File: src/rtl/pwm_duty_decoder.sv
// pwm_duty_decoder
// ----------------
// Receiving end of the motor PWM link. The PWM line is synchronised into the
// PWMClock domain, its high time and period are measured in clock cycles, and
// the 12-bit command value (high time minus Offset, clamped to 0..4095) is
// recovered. Each completed period is reported with a one-cycle DecodeValid
// strobe. A line with no edge for TimeoutCycles cycles is flagged as stuck.
//
// Optional build macro: PWM_GLITCH_FILTER_EN
//   defined   : a 3-sample stability filter follows the synchroniser; pulses of
//               1-2 cycles are ignored; edges are detected 6 cycles after PWMin.
//   undefined : raw synchronised level; edges detected 3 cycles after PWMin.
//
// Ports
//   PWMClock     in   system clock (50 MHz)
//   PWMReset     in   asynchronous active-high reset
//   PWMin        in   asynchronous PWM line
//   HighCount    out  [12:0] high cycles of the last completed period
//   PeriodCount  out  [12:0] rising-to-rising cycles of the last completed period
//   DecodedInput out  [11:0] recovered command value
//   DecodeValid  out  one-cycle strobe; all outputs update in that cycle
//   Stuck        out  line has had no edge for TimeoutCycles cycles
//   StuckLevel   out  synchronised line level when Stuck was set
//
// Handshake: DecodeValid is a push-only strobe (no ready). The data outputs
// change only in the cycle DecodeValid is high and hold between strobes.
module pwm_duty_decoder #(
  parameter int Offset        = 1514,
  parameter int TimeoutCycles = 8000
) (
  input  logic        PWMClock,
  input  logic        PWMReset,
  input  logic        PWMin,
  output logic [12:0] HighCount,
  output logic [12:0] PeriodCount,
  output logic [11:0] DecodedInput,
  output logic        DecodeValid,
  output logic        Stuck,
  output logic        StuckLevel
);

  localparam logic [12:0] CNT_MAX  = 13'h1FFF;
  localparam logic [12:0] TIMEOUT  = 13'(TimeoutCycles);
  localparam logic [13:0] OFFSET14 = 14'(Offset);

  typedef enum logic [1:0] {ST_WAIT, ST_HIGH, ST_LOW} state_t;

  // ---------------- input path ----------------
  logic sync1_q, sync2_q;
  logic level;
  logic prev_q;
  logic [2:0] settle_q;
  logic edge_en;
  logic rise, fall;

  always_ff @(posedge PWMClock or posedge PWMReset) begin
    if (PWMReset) begin
      sync1_q <= 1'b0;
      sync2_q <= 1'b0;
    end else begin
      sync1_q <= PWMin;
      sync2_q <= sync1_q;
    end
  end

`ifdef PWM_GLITCH_FILTER_EN
  localparam logic [2:0] SETTLE = 3'd6;
  logic [1:0] hist_q;
  logic       filt_q;

  // Filtered level follows the synchronised level only after three
  // consecutive equal samples.
  always_ff @(posedge PWMClock or posedge PWMReset) begin
    if (PWMReset) begin
      hist_q <= 2'b00;
      filt_q <= 1'b0;
    end else begin
      hist_q <= {hist_q[0], sync2_q};
      if ((sync2_q == hist_q[0]) && (hist_q[0] == hist_q[1])) begin
        filt_q <= sync2_q;
      end
    end
  end

  assign level = filt_q;
`else
  localparam logic [2:0] SETTLE = 3'd3;
  assign level = sync2_q;
`endif

  // Edges are masked until the pipeline holds real samples of PWMin; otherwise
  // a line already high at reset release would look like a fresh rise and the
  // first report would cover a partial period.
  always_ff @(posedge PWMClock or posedge PWMReset) begin
    if (PWMReset) begin
      prev_q   <= 1'b0;
      settle_q <= 3'd0;
    end else begin
      prev_q <= level;
      if (settle_q != SETTLE) begin
        settle_q <= settle_q + 3'd1;
      end
    end
  end

  assign edge_en = (settle_q == SETTLE);
  assign rise    = edge_en & level & ~prev_q;
  assign fall    = edge_en & ~level & prev_q;

  // ---------------- measurement FSM ----------------
  state_t      state_q, state_d;
  logic [12:0] high_q, high_d;
  logic [12:0] per_q, per_d;
  logic [12:0] hc_q, hc_d;
  logic [12:0] pc_q, pc_d;
  logic [11:0] dec_q, dec_d;
  logic        valid_q, valid_d;
  logic        stuck_q, stuck_d;
  logic        lvl_q, lvl_d;
  logic        reported_q, reported_d;

  function automatic logic [12:0] sat_inc(input logic [12:0] x);
    return (x == CNT_MAX) ? x : x + 13'd1;
  endfunction

  function automatic logic [11:0] clamp_dec(input logic [12:0] h);
    logic [13:0] diff;
    diff = {1'b0, h} - OFFSET14;
    if ({1'b0, h} <= OFFSET14) return 12'd0;
    else if (diff > 14'd4095)  return 12'hFFF;
    else                       return diff[11:0];
  endfunction

  always_comb begin
    state_d    = state_q;
    high_d     = high_q;
    per_d      = per_q;
    hc_d       = hc_q;
    pc_d       = pc_q;
    dec_d      = dec_q;
    valid_d    = 1'b0;
    stuck_d    = stuck_q;
    lvl_d      = lvl_q;
    reported_d = reported_q;

    unique case (state_q)
      ST_WAIT: begin
        if (rise) begin
          state_d = ST_HIGH;
          high_d  = 13'd1;
          per_d   = 13'd1;
          stuck_d = 1'b0;
        end else if (reported_q && !stuck_q) begin
          if (per_q >= TIMEOUT) begin
            valid_d = 1'b1;
            hc_d    = 13'd0;
            pc_d    = 13'd0;
            dec_d   = level ? 12'hFFF : 12'd0;
            stuck_d = 1'b1;
            lvl_d   = level;
            per_d   = 13'd0;
          end else begin
            per_d = sat_inc(per_q);
          end
        end
      end
      ST_HIGH: begin
        if (fall) begin
          // High counter freezes on the cycle the fall is seen.
          state_d = ST_LOW;
          per_d   = sat_inc(per_q);
        end else if (per_q >= TIMEOUT) begin
          valid_d = 1'b1;
          hc_d    = 13'd0;
          pc_d    = 13'd0;
          dec_d   = level ? 12'hFFF : 12'd0;
          stuck_d = 1'b1;
          lvl_d   = level;
          state_d = ST_WAIT;
          high_d  = 13'd0;
          per_d   = 13'd0;
        end else begin
          high_d = sat_inc(high_q);
          per_d  = sat_inc(per_q);
        end
      end
      ST_LOW: begin
        // A rise beats a timeout on the same cycle.
        if (rise) begin
          valid_d    = 1'b1;
          hc_d       = high_q;
          pc_d       = per_q;
          dec_d      = clamp_dec(high_q);
          reported_d = 1'b1;
          state_d    = ST_HIGH;
          high_d     = 13'd1;
          per_d      = 13'd1;
        end else if (per_q >= TIMEOUT) begin
          valid_d = 1'b1;
          hc_d    = 13'd0;
          pc_d    = 13'd0;
          dec_d   = level ? 12'hFFF : 12'd0;
          stuck_d = 1'b1;
          lvl_d   = level;
          state_d = ST_WAIT;
          high_d  = 13'd0;
          per_d   = 13'd0;
        end else begin
          per_d = sat_inc(per_q);
        end
      end
      default: state_d = ST_WAIT;
    endcase
  end

  always_ff @(posedge PWMClock or posedge PWMReset) begin
    if (PWMReset) begin
      state_q    <= ST_WAIT;
      high_q     <= 13'd0;
      per_q      <= 13'd0;
      hc_q       <= 13'd0;
      pc_q       <= 13'd0;
      dec_q      <= 12'd0;
      valid_q    <= 1'b0;
      stuck_q    <= 1'b0;
      lvl_q      <= 1'b0;
      reported_q <= 1'b0;
    end else begin
      state_q    <= state_d;
      high_q     <= high_d;
      per_q      <= per_d;
      hc_q       <= hc_d;
      pc_q       <= pc_d;
      dec_q      <= dec_d;
      valid_q    <= valid_d;
      stuck_q    <= stuck_d;
      lvl_q      <= lvl_d;
      reported_q <= reported_d;
    end
  end

  assign HighCount    = hc_q;
  assign PeriodCount  = pc_q;
  assign DecodedInput = dec_q;
  assign DecodeValid  = valid_q;
  assign Stuck        = stuck_q;
  assign StuckLevel   = lvl_q;

endmodule

File: config.mk
export PLATFORM = asap7
export DESIGN_NAME = pwm_duty_decoder
export DESIGN_NICKNAME = d
export VERILOG_FILES = /design/src/rtl/pwm_duty_decoder.sv
export SDC_FILE = /design/constraint.sdc
export NUM_CORES = 1
export LEC_CHECK = 0
export ABC_AREA = 1
export BUFFER_PORTS_ARGS = -buffer_cell BUFx2_ASAP7_75t_R
export CAP_MARGIN = 5
export CORE_ASPECT_RATIO = 1.5
export CORE_MARGIN = 1
export CORE_UTILIZATION = 45
export CORNER = TC
export DETAILED_ROUTE_END_ITERATION = 10
export PLACE_DENSITY = 0.66
export SLEW_MARGIN = 20
export SYNTH_ARGS = -nofsm -noshare
export SYNTH_HDL_FRONTEND = slang
export SYNTH_SLANG_ARGS = --single-unit
File: constraint.sdc
# times in ps, capacitances in fF
create_clock -name PWMClock -period 520 [get_ports PWMClock]
set_clock_uncertainty 20 [all_clocks]
set_input_delay 26 -clock PWMClock [delete_from_list [all_inputs] [get_ports PWMClock]]
set_output_delay 26 -clock PWMClock [all_outputs]
set_load 1 [all_outputs]
File: asap7_excerpts/config.mk
# From asap7/config.mk (excerpt)
# The design's config.mk overrides what is set with ?=.
export DONT_USE_CELLS          = *x1p*_ASAP7* *xp*_ASAP7*
export DONT_USE_CELLS          += SDF* ICG*
export PLACE_DENSITY ?= 0.60
export MIN_ROUTING_LAYER       ?= M2
export MIN_CLK_ROUTING_LAYER   ?= M4
export MAX_ROUTING_LAYER       ?= M7
File: asap7_excerpts/tech.lef
# From asap7/lef/asap7_tech_1x_201209.lef (excerpt)
LAYER M1
  TYPE ROUTING ;
  DIRECTION VERTICAL ;
  PITCH 0.036 ;
  WIDTH 0.018 ;
END M1
LAYER M2
  TYPE ROUTING ;
  DIRECTION HORIZONTAL ;
  WIDTH 0.018 ;
  PITCH 0.045 0.036 ;
END M2
LAYER M3
  TYPE ROUTING ;
  DIRECTION VERTICAL ;
  PITCH 0.036 ;
  WIDTH 0.018 ;
END M3
LAYER M4
  TYPE ROUTING ;
  DIRECTION HORIZONTAL ;
  PITCH 0.048 ;
  WIDTH 0.024 ;
END M4
LAYER M5
  TYPE ROUTING ;
  DIRECTION VERTICAL ;
  PITCH 0.048 ;
  WIDTH 0.024 ;
END M5
LAYER M6
  TYPE ROUTING ;
  DIRECTION HORIZONTAL ;
  PITCH 0.064 ;
  WIDTH 0.032 ;
END M6
LAYER M7
  TYPE ROUTING ;
  DIRECTION VERTICAL ;
  PITCH 0.064 ;
  WIDTH 0.032 ;
  TYPE ROUTING ;
  DIRECTION VERTICAL ;
END M7
# From asap7/lef/asap7sc7p5t_28_R_1x_220121a.lef (excerpt)
SITE asap7sc7p5t
  CLASS CORE ;
  SIZE 0.054 BY 0.270 ;
END asap7sc7p5t
File: asap7_excerpts/setRC.tcl
# From asap7/setRC.tcl (excerpt)
# Resistance in kohm and capacitance in fF, per um of wire. Final timing uses extracted values instead.
set_layer_rc -layer M2 -resistance 4.62311E-02 -capacitance 1.84542E-01
set_layer_rc -layer M3 -resistance 3.63251E-02 -capacitance 1.53955E-01
set_layer_rc -layer M4 -resistance 2.03083E-02 -capacitance 1.89434E-01
set_layer_rc -layer M5 -resistance 1.93005E-02 -capacitance 1.71593E-01
set_layer_rc -layer M6 -resistance 1.18619E-02 -capacitance 1.76146E-01
set_layer_rc -layer M7 -resistance 1.25311E-02 -capacitance 1.47030E-01
set_wire_rc -signal -resistance 3.23151E-02 -capacitance 1.73323E-01
set_wire_rc -clock -resistance 5.13971E-02 -capacitance 1.44549E-01
File: asap7_excerpts/cells.lib
/* Excerpt of the cell library that the flow read, with its values unchanged. It holds, for a
   selection of cell families, the type with the most total area after synthesis of run 1. Some
   cells of the worst setup path after layout of run 1 are included. Some of that path's arcs have
   their delay table, with only the index points near the path's slews and loads. Further tables are
   examples, with their first few index points only. All files have the units and conditions of the
   first. Other cells, attributes and tables are omitted. */
/* asap7/lib/NLDM/asap7sc7p5t_OA_RVT_TT_nldm_211120.lib.gz */
library (asap7sc7p5t_OA_RVT_TT_nldm_211120) {
  delay_model : table_lookup;
  capacitive_load_unit (1,ff);
  leakage_power_unit : "1pW";
  time_unit : "1ps";
  voltage_unit : "1V";
  nom_temperature : 25;
  nom_voltage : 0.7;
  operating_conditions (PVT_0P7V_25C) {
    process : 1;
    temperature : 25;
    voltage : 0.7;
  }
  lu_table_template (delay_template_7x7_x1) {
    variable_1 : input_net_transition;
    variable_2 : total_output_net_capacitance;
  }
  cell (OAI21x1_ASAP7_75t_R) {
    area : 0.11664;
    pin (Y) {
      direction : output;
      function : "(!A1 * !A2) + (!B)";
      timing () {
        related_pin : "A2";
        timing_sense : negative_unate;
        timing_type : combinational;
        cell_fall (delay_template_7x7_x1) {
          index_1 ("20, 40");
          index_2 ("0.72, 1.44");
          values ( \
            "11.1191, 13.4981", \
            "14.0621, 16.9359" \
          );
        }
      }
    }
    pin (A1) {
      direction : input;
      capacitance : 1.1124;
    }
    pin (A2) {
      direction : input;
      capacitance : 0.952497;
    }
    pin (B) {
      direction : input;
      capacitance : 1.25069;
    }
  }
}
/* asap7/lib/NLDM/asap7sc7p5t_SEQ_RVT_TT_nldm_220123.lib */
library (asap7sc7p5t_SEQ_RVT_TT_nldm_220123) {
  lu_table_template (delay_template_7x7) {
    variable_1 : input_net_transition;
    variable_2 : total_output_net_capacitance;
  }
  power_lut_template (passive_power_template_7x1) {
    variable_1 : input_transition_time;
  }
  cell (DFFASRHQNx1_ASAP7_75t_R) {
    area : 0.37908;
    leakage_power () {
      value : 288.555;
    }
    pin (QN) {
      direction : output;
      function : "IQN";
      timing () {
        related_pin : "CLK";
        timing_sense : non_unate;
        timing_type : rising_edge;
        cell_rise (delay_template_7x7) {
          index_1 ("20, 40");
          index_2 ("2.88, 5.76, 11.52");
          values ( \
            "70.0939, 84.197, 108.496", \
            "75.668, 89.7751, 114.05" \
          );
        }
      }
    }
    pin (CLK) {
      direction : input;
      capacitance : 0.462899;
      internal_power () {
        when : "(!D * !RESETN * !SETN * !QN)";
        rise_power (passive_power_template_7x1) {
          index_1 ("5, 10");
          values ( \
            "0.267014, 0.264108" \
          );
        }
      }
    }
    pin (D) {
      direction : input;
      capacitance : 0.561679;
    }
    pin (RESETN) {
      direction : input;
      capacitance : 0.73979;
    }
    pin (SETN) {
      direction : input;
      capacitance : 1.07945;
    }
    ff (IQN,IQNN) {
      clear : "!SETN";
      clocked_on : "CLK";
      next_state : "!D";
      preset : "!RESETN";
    }
  }
}
/* asap7/lib/NLDM/asap7sc7p5t_SIMPLE_RVT_TT_nldm_211120.lib.gz */
library (asap7sc7p5t_SIMPLE_RVT_TT_nldm_211120) {
  lu_table_template (delay_template_7x7_x1) {
    variable_1 : input_net_transition;
    variable_2 : total_output_net_capacitance;
  }
  cell (NAND2x1_ASAP7_75t_R) {
    area : 0.08748;
    leakage_power () {
      value : 91.2355;
    }
    pin (Y) {
      direction : output;
      function : "(!A) + (!B)";
      timing () {
        related_pin : "A";
        timing_sense : negative_unate;
        timing_type : combinational;
        cell_rise (delay_template_7x7_x1) {
          index_1 ("20, 40");
          index_2 ("5.76, 11.52, 23.04");
          values ( \
            "36.0576, 58.8838, 104.254", \
            "43.7216, 66.2966, 111.945" \
          );
        }
      }
    }
    pin (A) {
      direction : input;
      capacitance : 0.990183;
    }
    pin (B) {
      direction : input;
      capacitance : 0.990331;
    }
  }
  cell (NOR2x1_ASAP7_75t_R) {
    area : 0.08748;
    leakage_power () {
      value : 82.0628;
    }
    pin (Y) {
      direction : output;
      function : "(!A * !B)";
    }
    pin (A) {
      direction : input;
      capacitance : 1.00136;
    }
    pin (B) {
      direction : input;
      capacitance : 1.01718;
    }
  }
  cell (NOR2x2_ASAP7_75t_R) {
    area : 0.1458;
    pin (Y) {
      direction : output;
      function : "(!A * !B)";
      timing () {
        related_pin : "A";
        timing_sense : negative_unate;
        timing_type : combinational;
        cell_fall (delay_template_7x7_x1) {
          index_1 ("20, 40, 80");
          index_2 ("1.44, 2.88, 5.76");
          values ( \
            "13.5865, 16.426, 21.2654", \
            "18.053, 21.9103, 27.9938", \
            "24.284, 29.2631, 37.7358" \
          );
        }
      }
    }
    pin (A) {
      direction : input;
      capacitance : 1.93079;
    }
    pin (B) {
      direction : input;
      capacitance : 2.05083;
    }
  }
}
== After elaboration in Yosys (flattened, before gate mapping) ==
Index checks and enable logic that the tools add are counted.

* Add/sub/neg operators: 4
* Magnitude comparators: 3
* Mux-type cells: 58
* Reduce and logical (&&, ||, !) cells: 10
* Eq/ne operators: 14
* Bitwise gates (word level): 6

{| class="wikitable"
|+ Operators by type and width
! cell !! number
|-
| 13-bit two-way mux || 22
|-
| 13-bit one-hot mux with 3 select lines || 4
|-
| 12-bit two-way mux || 8
|-
| 12-bit one-hot mux with 3 select lines || 1
|-
| 13-bit by 1-bit adder with 13-bit output, second input constant || 2
|-
| 13-bit == test, second input constant || 2
|-
| 1-bit two-way mux || 15
|-
| 14-bit by 12-bit greater-than comparator with 1-bit output, second input constant || 1
|-
| 13-bit by 11-bit subtractor with 14-bit output, second input constant || 1
|-
| 13-bit greater-or-equal comparator, second input constant || 1
|-
| 13-bit by 11-bit less-or-equal comparator with 1-bit output, second input constant || 1
|-
| 2-bit != test, second input constant || 5
|-
| 5-bit AND reduction || 2
|-
| 3-bit != test, second input constant || 3
|-
| 1-bit one-hot mux with 3 select lines || 3
|-
| 2-bit two-way mux || 4
|-
| 4-bit AND reduction || 2
|-
| 2-bit one-hot mux with 3 select lines || 1
|-
| 1-bit AND || 4
|-
| 2-bit AND reduction || 2
|-
| 3-bit by 1-bit adder with 3-bit output, second input constant || 1
|-
| 3-bit by 2-bit == test with 1-bit output, second input constant || 1
|-
| 3-bit by 2-bit != test with 1-bit output, second input constant || 1
|-
| 3-bit nonzero test || 1
|-
| 6 further kinds || 7
|}

* Input bits: 3
* Register bits after elaboration: 76

== Longest topological paths before layout ==
Gate-level depths: netlist of run 1.

* Depth in word-level cells: 6
* Depth in mapped cells: 11
* Mapped depth without buffers: 10

== Least setup slack after synthesis of run 1 ==
Ideal clock, no wire load.

* Kind: flip-flop to flip-flop
* Start: register high_q[2]
* End: register high_q[0]
* Required time: 477.8 ps
* Period minus slack after synthesis: 326.8 ps
* Data arrival time: 284.6 ps
* Stages on the path, launching flop included: 9
* Slack: 193.2 ps
* Setup time: 22.2 ps
* Cell sequence: DFFASRHQNx1 -> INVx1 -> NAND2x1 -> NOR3x2 -> NAND3x2 -> NOR2x2 -> INVx2 -> AOI21x1 -> NOR2x1

* Longest elaborated chain between the ends: 3

{| class="wikitable"
|+ Ends and longest elaborated chain
! item !! line !! RTL
|-
| from (decl) || 112 || <nowiki>logic [12:0] high_q, high_d;</nowiki>
|-
| from (signal assigned) || 230 || <nowiki>high_q <= high_d;</nowiki>
|-
| 13-bit == test || 123 || <nowiki>return (x == CNT_MAX) ? x : x + 13'd1;</nowiki>
|-
| 3-bit != test (no source line) || - ||
|-
| 5-bit AND reduction (no source line) || - ||
|}

Every way passes these cells.
A chain may end at the register's enable or synchronous reset.

== Worst setup path in the final report of run 1 ==
* Start: register per_q[8]
* End: register high_q[6]

* Longest elaborated chain between the ends: 4
* Elaborated cells on any way between the ends: 7
* Those cells by class: order compare (1); eq/ne (2); mux (3); reduce/logical (1)

{| class="wikitable"
|+ Ends and longest elaborated chain
! item !! line !! RTL
|-
| from (decl) || 113 || <nowiki>logic [12:0] per_q, per_d;</nowiki>
|-
| from (signal assigned) || 231 || <nowiki>per_q <= per_d;</nowiki>
|-
| 13-bit greater-or-equal comparator * || 172, 198 ||
|-
| 13-bit two-way mux || 172 || <nowiki>end else if (per_q >= TIMEOUT) begin</nowiki>
|-
| 13-bit two-way mux || 168 || <nowiki>if (fall) begin</nowiki>
|-
| 13-bit one-hot mux with 3 select lines || 146 || <nowiki>unique case (state_q)</nowiki>
|}

Every way passes the cells marked *; elsewhere a longest branch is shown, timed or not. The select of a mux whose other input is x is not followed.

== Cells and area after synthesis of run 1, for the excerpt's cell types ==
{| class="wikitable"
|+ Instances and area
! library cell !! number !! area (µm²)
|-
| DFFASRHQNx1 || 76 || 28.810
|-
| NOR2x1 || 97 || 8.486
|-
| NAND2x1 || 77 || 6.736
|-
| OAI21x1 || 52 || 6.065
|-
| NOR2x2 || 7 || 1.021
|-
| other types (26) || 241 || 21.039
|-
| all cells || 550 || 72.156
|}

== Slew, load and delay along the final worst setup path of run 1 ==
Loads are pin plus wire capacitance. Wire resistance can move a delay away from a plain table lookup.

* Kind: flip-flop to flip-flop
* Clock arrival at the launching flip-flop: 62.2 ps

{| class="wikitable"
|+ Arc by arc
! library cell !! pins !! edge in and out !! input wire delay (ps) !! slew at the input (ps) !! fanout !! load capacitance (fF) !! arc delay (ps)
|-
| DFFASRHQNx1 || CLK -> QN || rise -> rise || 0.0 || 22.5 || 4 || 4.97 || 80.8
|-
| NOR2x2 || A -> Y || rise -> fall || 0.4 || 59.0 || 4 || 5.50 || 31.7
|-
| NAND3x2 || A -> Y || fall -> rise || 0.6 || 34.8 || 6 || 7.68 || 33.4
|-
| NOR2x2 || B -> Y || rise -> fall || 0.5 || 48.9 || 5 || 5.65 || 27.6
|-
| INVx2 || A -> Y || fall -> rise || 0.7 || 31.5 || 14 || 15.59 || 42.6
|-
| NAND2x1 || B -> Y || rise -> fall || 0.3 || 76.8 || 3 || 2.72 || 28.5
|-
| NAND2x1 || A -> Y || fall -> rise || 0.2 || 35.0 || 12 || 16.84 || 84.2
|-
| NOR2x1 || B -> Y || rise -> fall || 2.7 || 162.8 || 2 || 1.87 || 38.7
|-
| INVx1 || A -> Y || fall -> rise || 0.1 || 44.4 || 2 || 2.18 || 25.4
|-
| OAI21x1 || A2 -> Y || rise -> fall || 0.3 || 30.5 || 1 || 0.64 || 12.4
|}

* Data arrival time: 473.6 ps
* Required time: 558.3 ps
* Slack: 84.6 ps

==> results of run 1 <==
[per-layer routing]
metal | track usage [%] | vias up | routed length (um)
M7 | 0 | - | 0
M6 | 0 | 0 | 0
M5 | 1.89 | 0 | 32
M4 | 1.68 | 34 | 63
M3 | 19.0 | 151 | 786
M2 | 15.0 | 2616 | 439
M1 | - | 1837 | -
[worst max-delay path: cells and delay by family (launching register included)]
| kind | cells | cell delay (ps) |
|---|---|---|
| AND/OR/NAND/NOR | 6 | 244 |
| flip-flops | 1 | 81 |
| buffers and inverters | 2 | 68 |
| AO/OA/AOI/OAI | 1 | 12 |
[registers in the layout, summed over array words and instances (netlist names)]
name and count:
DecodeValid 1, DecodedInput 12, HighCount 13, PeriodCount 13, Stuck 1, StuckLevel 1, high_q 13, level 1
per_q 13, prev_q 1, reported_q 1, settle_q 3, state_q 2, sync1_q 1
[power groups by stage]
stage	registers, mW	logic [mW]	clock network [mW]
2_1_floorplan	0.234	0.355	0
3_3_place_gp	0.261	0.374	0
3_5_place_dp	0.262	0.377	0
4_1_cts	0.257	0.380	0.116
5_1_grt	0.260	0.398	0.121
6_report	0.256	0.377	0.114
[layout make-up]
| cell class | instances | area, sq um | area share (%) |
|---|---|---|---|
| Clock inverter | 3 | 0.233 | 0.285 |
| Multi-Input combinational cell | 354 | 36.6 | 44.6 |
| Sequential cell | 76 | 28.8 | 35.1 |
| Tie cell | 76 | 3.32 | 4.06 |
| Tap cell | 114 | 3.32 | 4.06 |
| Clock buffer | 13 | 1.44 | 1.76 |
| Inverter | 94 | 4.23 | 5.16 |
| Timing Repair Buffer | 54 | 4.01 | 4.89 |
[cells in the final DEF (no fill, tap or decap), types with 2 or more instances in the layout]
| master | instances |
|---|---|
| NOR2x1 | 97 |
| INVx1 | 87 |
| NAND2x1 | 77 |
| DFFASRHQNx1 | 76 |
| TIEHIx1 | 76 |
| OAI21x1 | 52 |
| BUFx2 | 51 |
| AO21x1 | 36 |
| AOI21x1 | 19 |
| AND2x2 | 12 |
| XOR2x2 | 11 |
| NOR3x1 | 11 |
| BUFx4 | 9 |
| NOR2x2 | 7 |
| AND3x1 | 7 |
| INVx2 | 6 |
| OA21x2 | 5 |
| BUFx3 | 5 |
| OR3x1 | 4 |
| NAND2x2 | 3 |
| INVx3 | 3 |
| AOI211x1 | 3 |
| NAND3x2 | 2 |
| XNOR2x2 | 2 |
[Yosys cell counts, types with 2 or more instances]
cell type     n  share of area (%)
BUFx3         5               0.61
OA21x2        5               0.71
AO21x1       36                4.4
XNOR2x2       2               0.44
NOR2x1       97                 12
BUFx6f        7                1.4
DFFASRHQNx1  76                 40
INVx1        88                5.3
OAI21x1      52                8.4
AOI21x1      19                3.1
BUFx2        11                1.1
AND3x1        7               0.85
NAND2x2       3               0.61
BUFx4f        2               0.32
NOR3x1       11                2.4
NAND2x1      77                9.3
XOR2x2       11                2.4
NOR2x2        7                1.4
AND2x2       12                1.5
INVx2         5               0.40
NAND3x2       2               0.81
OR3x1         4               0.48
AOI211x1      3               0.73
[worst max-delay path by stage]
stage                     slack (ps)   endpoint       from  cells past startpoint
after floorplan                  193  high_q[0]  high_q[2]                      8
after detailed placement          88  high_q[3]   per_q[8]                      8
after global placement            95  high_q[6]  per_q[10]                      9
after CTS                         84  high_q[6]   per_q[8]                      9
final                             85  high_q[6]   per_q[8]                      9
after global routing              64  high_q[6]  per_q[10]                      9
[metrics by stage]
stage | hold slack [ps] | utilization, % | setup slack [ps]
2_1_floorplan | -4.38 | - | 193
3_5_place_dp | 11.5 | 50.6 | 88.3
6_report | 4.44 | 51.9 | 84.6
4_1_cts | 5.48 | 51.9 | 84.2
3_3_place_gp | 11.6 | 50.6 | 95.4
5_1_grt | 3.79 | 51.9 | 63.6
[logic make-up (layout without fill, tap and decap cells)]
family          after synthesis  in the layout  synth area share [%]
buf+inv                     119            164                  9.29
flops                        76             76                  39.9
other cells                   1             76                0.0606
simple gates                222            222                  29.8
xor+xnor                     13             13                  2.89
compound gates              119            119                  18.0
[timing repair]
item / 4_1_cts / 5_1_grt
hold buffers: 6 / 0
hold endpoints to repair: 35 / 0
setup buffers: 0 / 0
==> flow_summary.toml, run 1 <==
[outcome]
outcome = "finished, final reports clean"

[sta]
setup_viol = 0
fmax_ghz = 2.30
hold_viol = 0
timing.final.crit_share_pct = 83.7
slew_headroom_pct = 49.1
max_slew.worst_pin.slew_ps = 163
grt_setup_unrepaired = "false"
slew_violations = 0
period_needed_ps = 435
setup_tns_ps = 0

[critical_path]
r2r_setup_slack_ps = 85
r2r_start = "per_q[8]"
crit_path_start_kind = "flip-flop"
slowest_delay_ps = 84
criticalPathCategory = "flip-flop to flip-flop"
cp-end-kind = "flip-flop"
path_cells = "NOR2x2, NAND3x2, NOR2x2, INVx2, NAND2x1, NAND2x1, NOR2x1, INVx1, OAI21x1"
slowest_stage = "NAND2x1"
arrival_ps = 474
crit_required_ps = 558
rr_worst_depth = 9
cp_max_fo = 14
r2r_end = "high_q[6]"

[min_path]
holdCritPathClass = "primary input to async pin"

[floorplanning]
die_area_sq_um = 216
row_count = 57
die_h_um = 17.5
ios = 44
core_area_sq_um = 158
start_util_pct = 45.7
dieWidth_um = 12.3

[route]
wl_per_cell_um = 1.69
drc = 0
via_per_inst = 5.92
ant_nets = 0
wl_mm = 1.32
drt_iter0_markers = 68
vias = 4638
first_pass_iters = 4

[synth]
ys_seq_elements = 76
ys_async_sr_fraction_pct = 100
yosys_warnings = 1
ys_seq_area_share_pct = 39.9
syn_avg_cell_area_sq_um = 0.131
syn_inst = 550
synth.distinct_cells = 31
netlist_area_sq_um = 72.2
synth_top_flop_cell = "DFFASRHQNx1"

[clock_network]
cts_root_buf = "BUFx4"
cts_buffers = 9
cts_tree = "built"
clock_sinks = 76
h-tree-depth = 3
path_clk_slew_ps = 24
clk_path_buf_depth = 2
clk_latency_ps = 64
cts_resized = 0

[power_and_ir_drop]
p_leak_nw = 54.4
p_sw_mw = 0.341
irDropWorstVdd_mv = 2.75
intPower_mw = 0.406
swShare_pct = 45.6
power.total_mw = 0.747
p_comb_share_pct = 50.4
seq_power_share_pct = 34.3
p_clk_share_pct = 15.2
power_density_mw_per_mm2 = 9120

[grt]
grt_pass1_vias = 4579
grt_max_degree = 43
gr-usage-all-layers_pct = 7.85
grt_pass1_wl_mm = 2.20
grt-ovfl-total = 0

[cells_and_area]
fillerInstances = 861
postLayoutCellArea_sq_um = 82.0
nets = 668
layout-drive-gt1-share_pct = 18.1
antenna_cells = 0
area_growth_pct = 13.6
layout.cells.non_filler = 784

[placed_design]
dp_cells = 762
dp_hpwl_um = 992
routabilityCongestion = 0.570
io_buffers = 43
placed_cell_area_sq_um = 79.9

[flow_run]
maxCapViolations = 0
Note: power is estimated with default switching activity, not from simulation.
==> inputs of run 2 (changes only) <==
- ABC_AREA: 1 -> 0
- clock period: 520 -> 430 ps (I/O delays scaled with it)
==> flow_summary.toml, run 2 <==
[sta]
slew_headroom_pct = 48.8
fmax_ghz = 2.55
slew_violations = 0
period_needed_ps = 392
max_slew.worst_pin.slew_ps = 164
setup_viol = 0
setup_tns_ps = 0
hold_viol = 0
timing.final.crit_share_pct = 91.1
finalHoldWorstSlack_ps = 1.25
grt_setup_unrepaired = "false"

[synth]
syn_avg_cell_area_sq_um = 0.147
synth.distinct_cells = 33
netlist_area_sq_um = 60.7
yosys-top-cells-area = "DFFASRHQNx1 (47%), OAI22x1 (7.7%), INVx1 (5.1%)"
synth_top_flop_cell = "DFFASRHQNx1"
ys_async_sr_fraction_pct = 100
syn_inst = 414
ys_seq_elements = 76
synth_common_cells = "DFFASRHQNx1 (76), INVx1 (71), OAI22x1 (32)"
yosysTopAreaCell = "DFFASRHQNx1"
ys_seq_area_share_pct = 47.5
synth_top_area_share_pct = 47.5
yosysMostFrequentCell = "DFFASRHQNx1"
yosys_warnings = 1

[power_and_ir_drop]
p_leak_nw = 51.6
p_sw_mw = 0.218
intPower_mw = 0.362
p_clk_share_pct = 25.7
seq_power_share_pct = 38.5
power_density_mw_per_mm2 = 8080
p_comb_share_pct = 35.8
irDropWorstVdd_mv = 2.77
swShare_pct = 37.6

[placed_design]
io_buffers = 43
routabilityCongestion = 0.551
dp_hpwl_um = 877

[min_path]
holdCritPathClass = "primary input to async pin"

[floorplanning]
dieWidth_um = 11.5
die_area_sq_um = 186
die_h_um = 16.2
ios = 44
start_util_pct = 45.7
core_area_sq_um = 133
row_count = 52

[clock_network]
cts_tree = "built"
cts_resized = 0
clk_path_buf_depth = 2
path_clk_slew_ps = 23
h-tree-depth = 3
cts_buffers = 9
clk_latency_ps = 64
cts_root_buf = "BUFx4"
clock_sinks = 76

[cells_and_area]
fillerInstances = 703
antenna_cells = 0
area_growth_pct = 18.4
multi_input_area_sq_um = 26.8
regArea_sq_um = 28.8
layout_common_cells = "DFFASRHQNx1 (76), TIEHIx1 (76), INVx1 (70)"
nets = 541
layout-drive-gt1-share_pct = 27.1

[grt]
gr-usage-all-layers_pct = 7.76
globalRoutem3Util_pct = 16.9
grt_busiest_layer = "M3"
grt-ovfl-total = 0
grt_pass1_vias = 3944
grt_max_degree = 43
m4_usage_pct = 2.15
grt.m2_usage_pct = 16.6
grt_pass1_wl_mm = 1.90

[critical_path]
criticalPathCategory = "flip-flop to flip-flop"
crit_required_ps = 456
cp_max_fo = 10
cp-end-kind = "flip-flop"
crit_path_start_kind = "flip-flop"
arrival_ps = 418

[outcome]
outcome = "finished, final reports clean"

[route]
first_pass_iters = 4
ant_nets = 0
wl_per_cell_um = 1.79
drt_iter0_markers = 49
vias = 4279
wl_mm = 1.16
via_per_inst = 6.61
drc = 0

[flow_run]
maxCapViolations = 0
## run 2: final timing paths
path	depth (start not counted)	start	to	slack, ps
hold / removal	4	PWMReset	HighCount[7]	1
setup reg to reg	6	per_q[9]	high_q[7]	38
setup / recovery	6	per_q[9]	high_q[7]	38
min in group PWMClock	5	PWMin	sync1_q	4
max in group asynchronous	5	PWMReset	PeriodCount[12]	262
hold reg to reg	1	sync1_q	level	26
## run 2: cell type report
cell class                 instances  share of cell area [%]
clock buffer                      14                    2.47
clock inverter                     2                   0.203
inverter                          71                    4.34
multi-input combinational        242                    37.3
sequential                        76                    40.1
tap                              104                    4.22
tie                               76                    4.62
timing repair buffer              62                    6.71
## run 2: worst max-delay path, stage by stage, from the launching register on
cell	delay [ps]
DFFASRHQNx1	83
OR5x1	75
OA211x2	47
AND5x1	34
AOI21x1	42
AND4x1	46
AO22x2	27
## run 2: per-stage QoR
stage                     worst slack, ps  cells  instance area [sq um]  utilization, %  power, mW
after global placement               52.7    625                   69.5            52.4      0.434
final                                38.2    647                   71.9            54.2      0.581
after detailed placement             44.7    625                   69.5            52.4      0.435
after floorplan                      52.7    489                   64.0               -      0.392
after global routing                 29.9    647                   71.9            54.2      0.603
after CTS                            39.8    647                   71.9            54.2      0.584
## run 2: routing by layer
layer  vias to the layer above  wire length (um)
M7                           -                 0
M6                           0                 0
M5                           0                23
M4                          31                92
M3                         212               627
M2                        2423               414
M1                        1613                 -
## run 2: cells by family after synthesis
family          count (synthesis)  synth area share [%]
buf+inv                        95                  8.24
compound gates                127                  25.5
simple gates                  104                  15.9
flops                          76                  47.5
xor+xnor                       11                  2.91
other cells                     1                0.0721
## run 2: power by group through the flow
stage                     logic, mW  clock network, mW  registers [mW]
after floorplan               0.169                  0           0.223
after global placement        0.206                  0           0.228
after detailed placement      0.207                  0           0.228
after CTS                     0.209              0.151           0.224
after global routing          0.219              0.157           0.226
final                         0.208              0.149           0.223
## run 2: timing repair
action                                  4_1_cts  5_1_grt
hold buffers                                  6        0
endpoints found under the setup margin        0        0
endpoints found under the hold margin        35        0
setup buffers                                 0        0
==> inputs of run 3 (changes only) <==
--- a/config.mk
+++ b/config.mk
@@ -14,4 +14,5 @@
 export CORNER = TC
 export DETAILED_ROUTE_END_ITERATION = 10
+export GPL_TIMING_DRIVEN = 1
 export PLACE_DENSITY = 0.66
 export SLEW_MARGIN = 20
==> constraint.sdc (replaced) <==
# times in ps, capacitances in fF
create_clock -name PWMClock -period 430 [get_ports PWMClock]
set_clock_uncertainty 20 [all_clocks]
set_input_delay 86 -clock PWMClock [delete_from_list [all_inputs] [get_ports PWMClock]]
set_output_delay 86 -clock PWMClock [all_outputs]
set_load 1 [all_outputs]
==> flow_summary.toml, run 3 (synthesis results as in run 2) <==
[sta]
fmax_ghz = 2.56
slew_violations = 0
timing.final.crit_share_pct = 90.9
hold_viol = 0
finalHoldWorstSlack_ps = 18.3
setup_tns_ps = 0
slew_headroom_pct = 53.0
max_slew.worst_pin.slew_ps = 150
setup_viol = 0
grt_setup_unrepaired = "false"
period_needed_ps = 391

[critical_path]
slowest_stage = "DFFASRHQNx1"
arrival_ps = 416
path_cells = "OR5x1, OA211x2, AND5x1, AOI21x1, AND4x1, AO22x2"
criticalPathCategory = "flip-flop to flip-flop"
cp_max_fo = 10
crit_required_ps = 455
cp-end-kind = "flip-flop"
crit_path_start_kind = "flip-flop"
slowest_delay_ps = 84

[outcome]
outcome = "finished, final reports clean"

[route]
first_pass_iters = 3
vias = 4187
drc = 0
wl_per_cell_um = 1.80
drt_iter0_markers = 60
via_per_inst = 6.53
ant_nets = 0
wl_mm = 1.15

[cells_and_area]
layout-drive-gt1-share_pct = 26.3
antenna_cells = 0
area_growth_pct = 17.7
nets = 536
fillerInstances = 715
layout.cells.non_filler = 641
final_core_util_pct = 53.8
layout_common_cells = "DFFASRHQNx1 (76), TIEHIx1 (76), INVx1 (70)"

[placed_design]
dp_cells = 625
routabilityCongestion = 0.545
dp_hpwl_um = 891
io_buffers = 43

[grt]
grt-ovfl-total = 0
grt_pass1_wl_mm = 1.90
grt_pass1_vias = 4021
grt_max_degree = 44
gr-usage-all-layers_pct = 7.81

[floorplanning]
die_h_um = 16.2
row_count = 52
start_util_pct = 45.7
core_area_sq_um = 133
ios = 44
dieWidth_um = 11.5
die_area_sq_um = 186

[min_path]
holdCritPathClass = "primary input to flip-flop"

[clock_network]
cts_root_buf = "BUFx4"
clock_sinks = 76
clk_latency_ps = 64
cts_tree = "built"
path_clk_slew_ps = 23
h-tree-depth = 3
cts_buffers = 9
clk_path_buf_depth = 2

[flow_run]
maxCapViolations = 0

[power_and_ir_drop]
irDropWorstVdd_mv = 2.69
power.total_mw = 0.575
power_density_mw_per_mm2 = 8050
p_leak_nw = 51.1
## run 3: repair_timing
action                    in CTS  in global routing
resized for setup              0                  0
hold buffers                   1                  0
setup buffers                  0                  0
hold endpoints to repair       1                  0
## run 3: final timing paths
check                              start      endpoint  slack (ps)  cells after the start
worst max-delay path            per_q[9]     high_q[7]          39                      6
worst min-delay path               PWMin       sync1_q          18                      2
max in group asynchronous       PWMReset  HighCount[0]         240                      3
worst min register to register   sync1_q         level          26                      1
min in group asynchronous       PWMReset  HighCount[2]          34                      2
worst max register to register  per_q[9]     high_q[7]          39                      6
## run 3: worst max-delay path, delay by kind of cell (launching register included)
family | cells | cell delay, ps
AO/OA/AOI/OAI | 3 | 114
flip-flops | 1 | 84
AND/OR/NAND/NOR | 3 | 153
## run 3: stage by stage
step	instance area (sq um)	worst slack, ps
finish	71.4	39.2
global route	71.4	29.9
CTS	71.4	42.6
detailed placement	69.5	47.3
global placement	69.5	54.7
floorplan	64.0	52.7
## run 3: power breakdown
part,switching [mW],leakage [nW],internal [mW]
logic,0.114,37.3,0.0927
registers,0.0335,11.5,0.190
clock network,0.0675,2.30,0.0769
total,0.215,51.1,0.360
## run 3: cell type report
cell class	count	area, sq um	share of cell area [%]
tap	104	3.03	4.25
multi-input combinational	242	26.8	37.6
clock buffer	15	1.82	2.55
sequential	76	28.8	40.3
tie	76	3.32	4.65
inverter	71	3.12	4.37
timing repair buffer	57	4.46	6.25
## run 3: per-layer routing
layer	GRT usage (%)	vias to the layer above	routed length (um)
M1	-	1602	-
M2	15.9	2370	406
M3	17.3	187	634
M4	2.06	28	82
M5	2.53	0	30
M6	0	0	0
M7	0	-	0
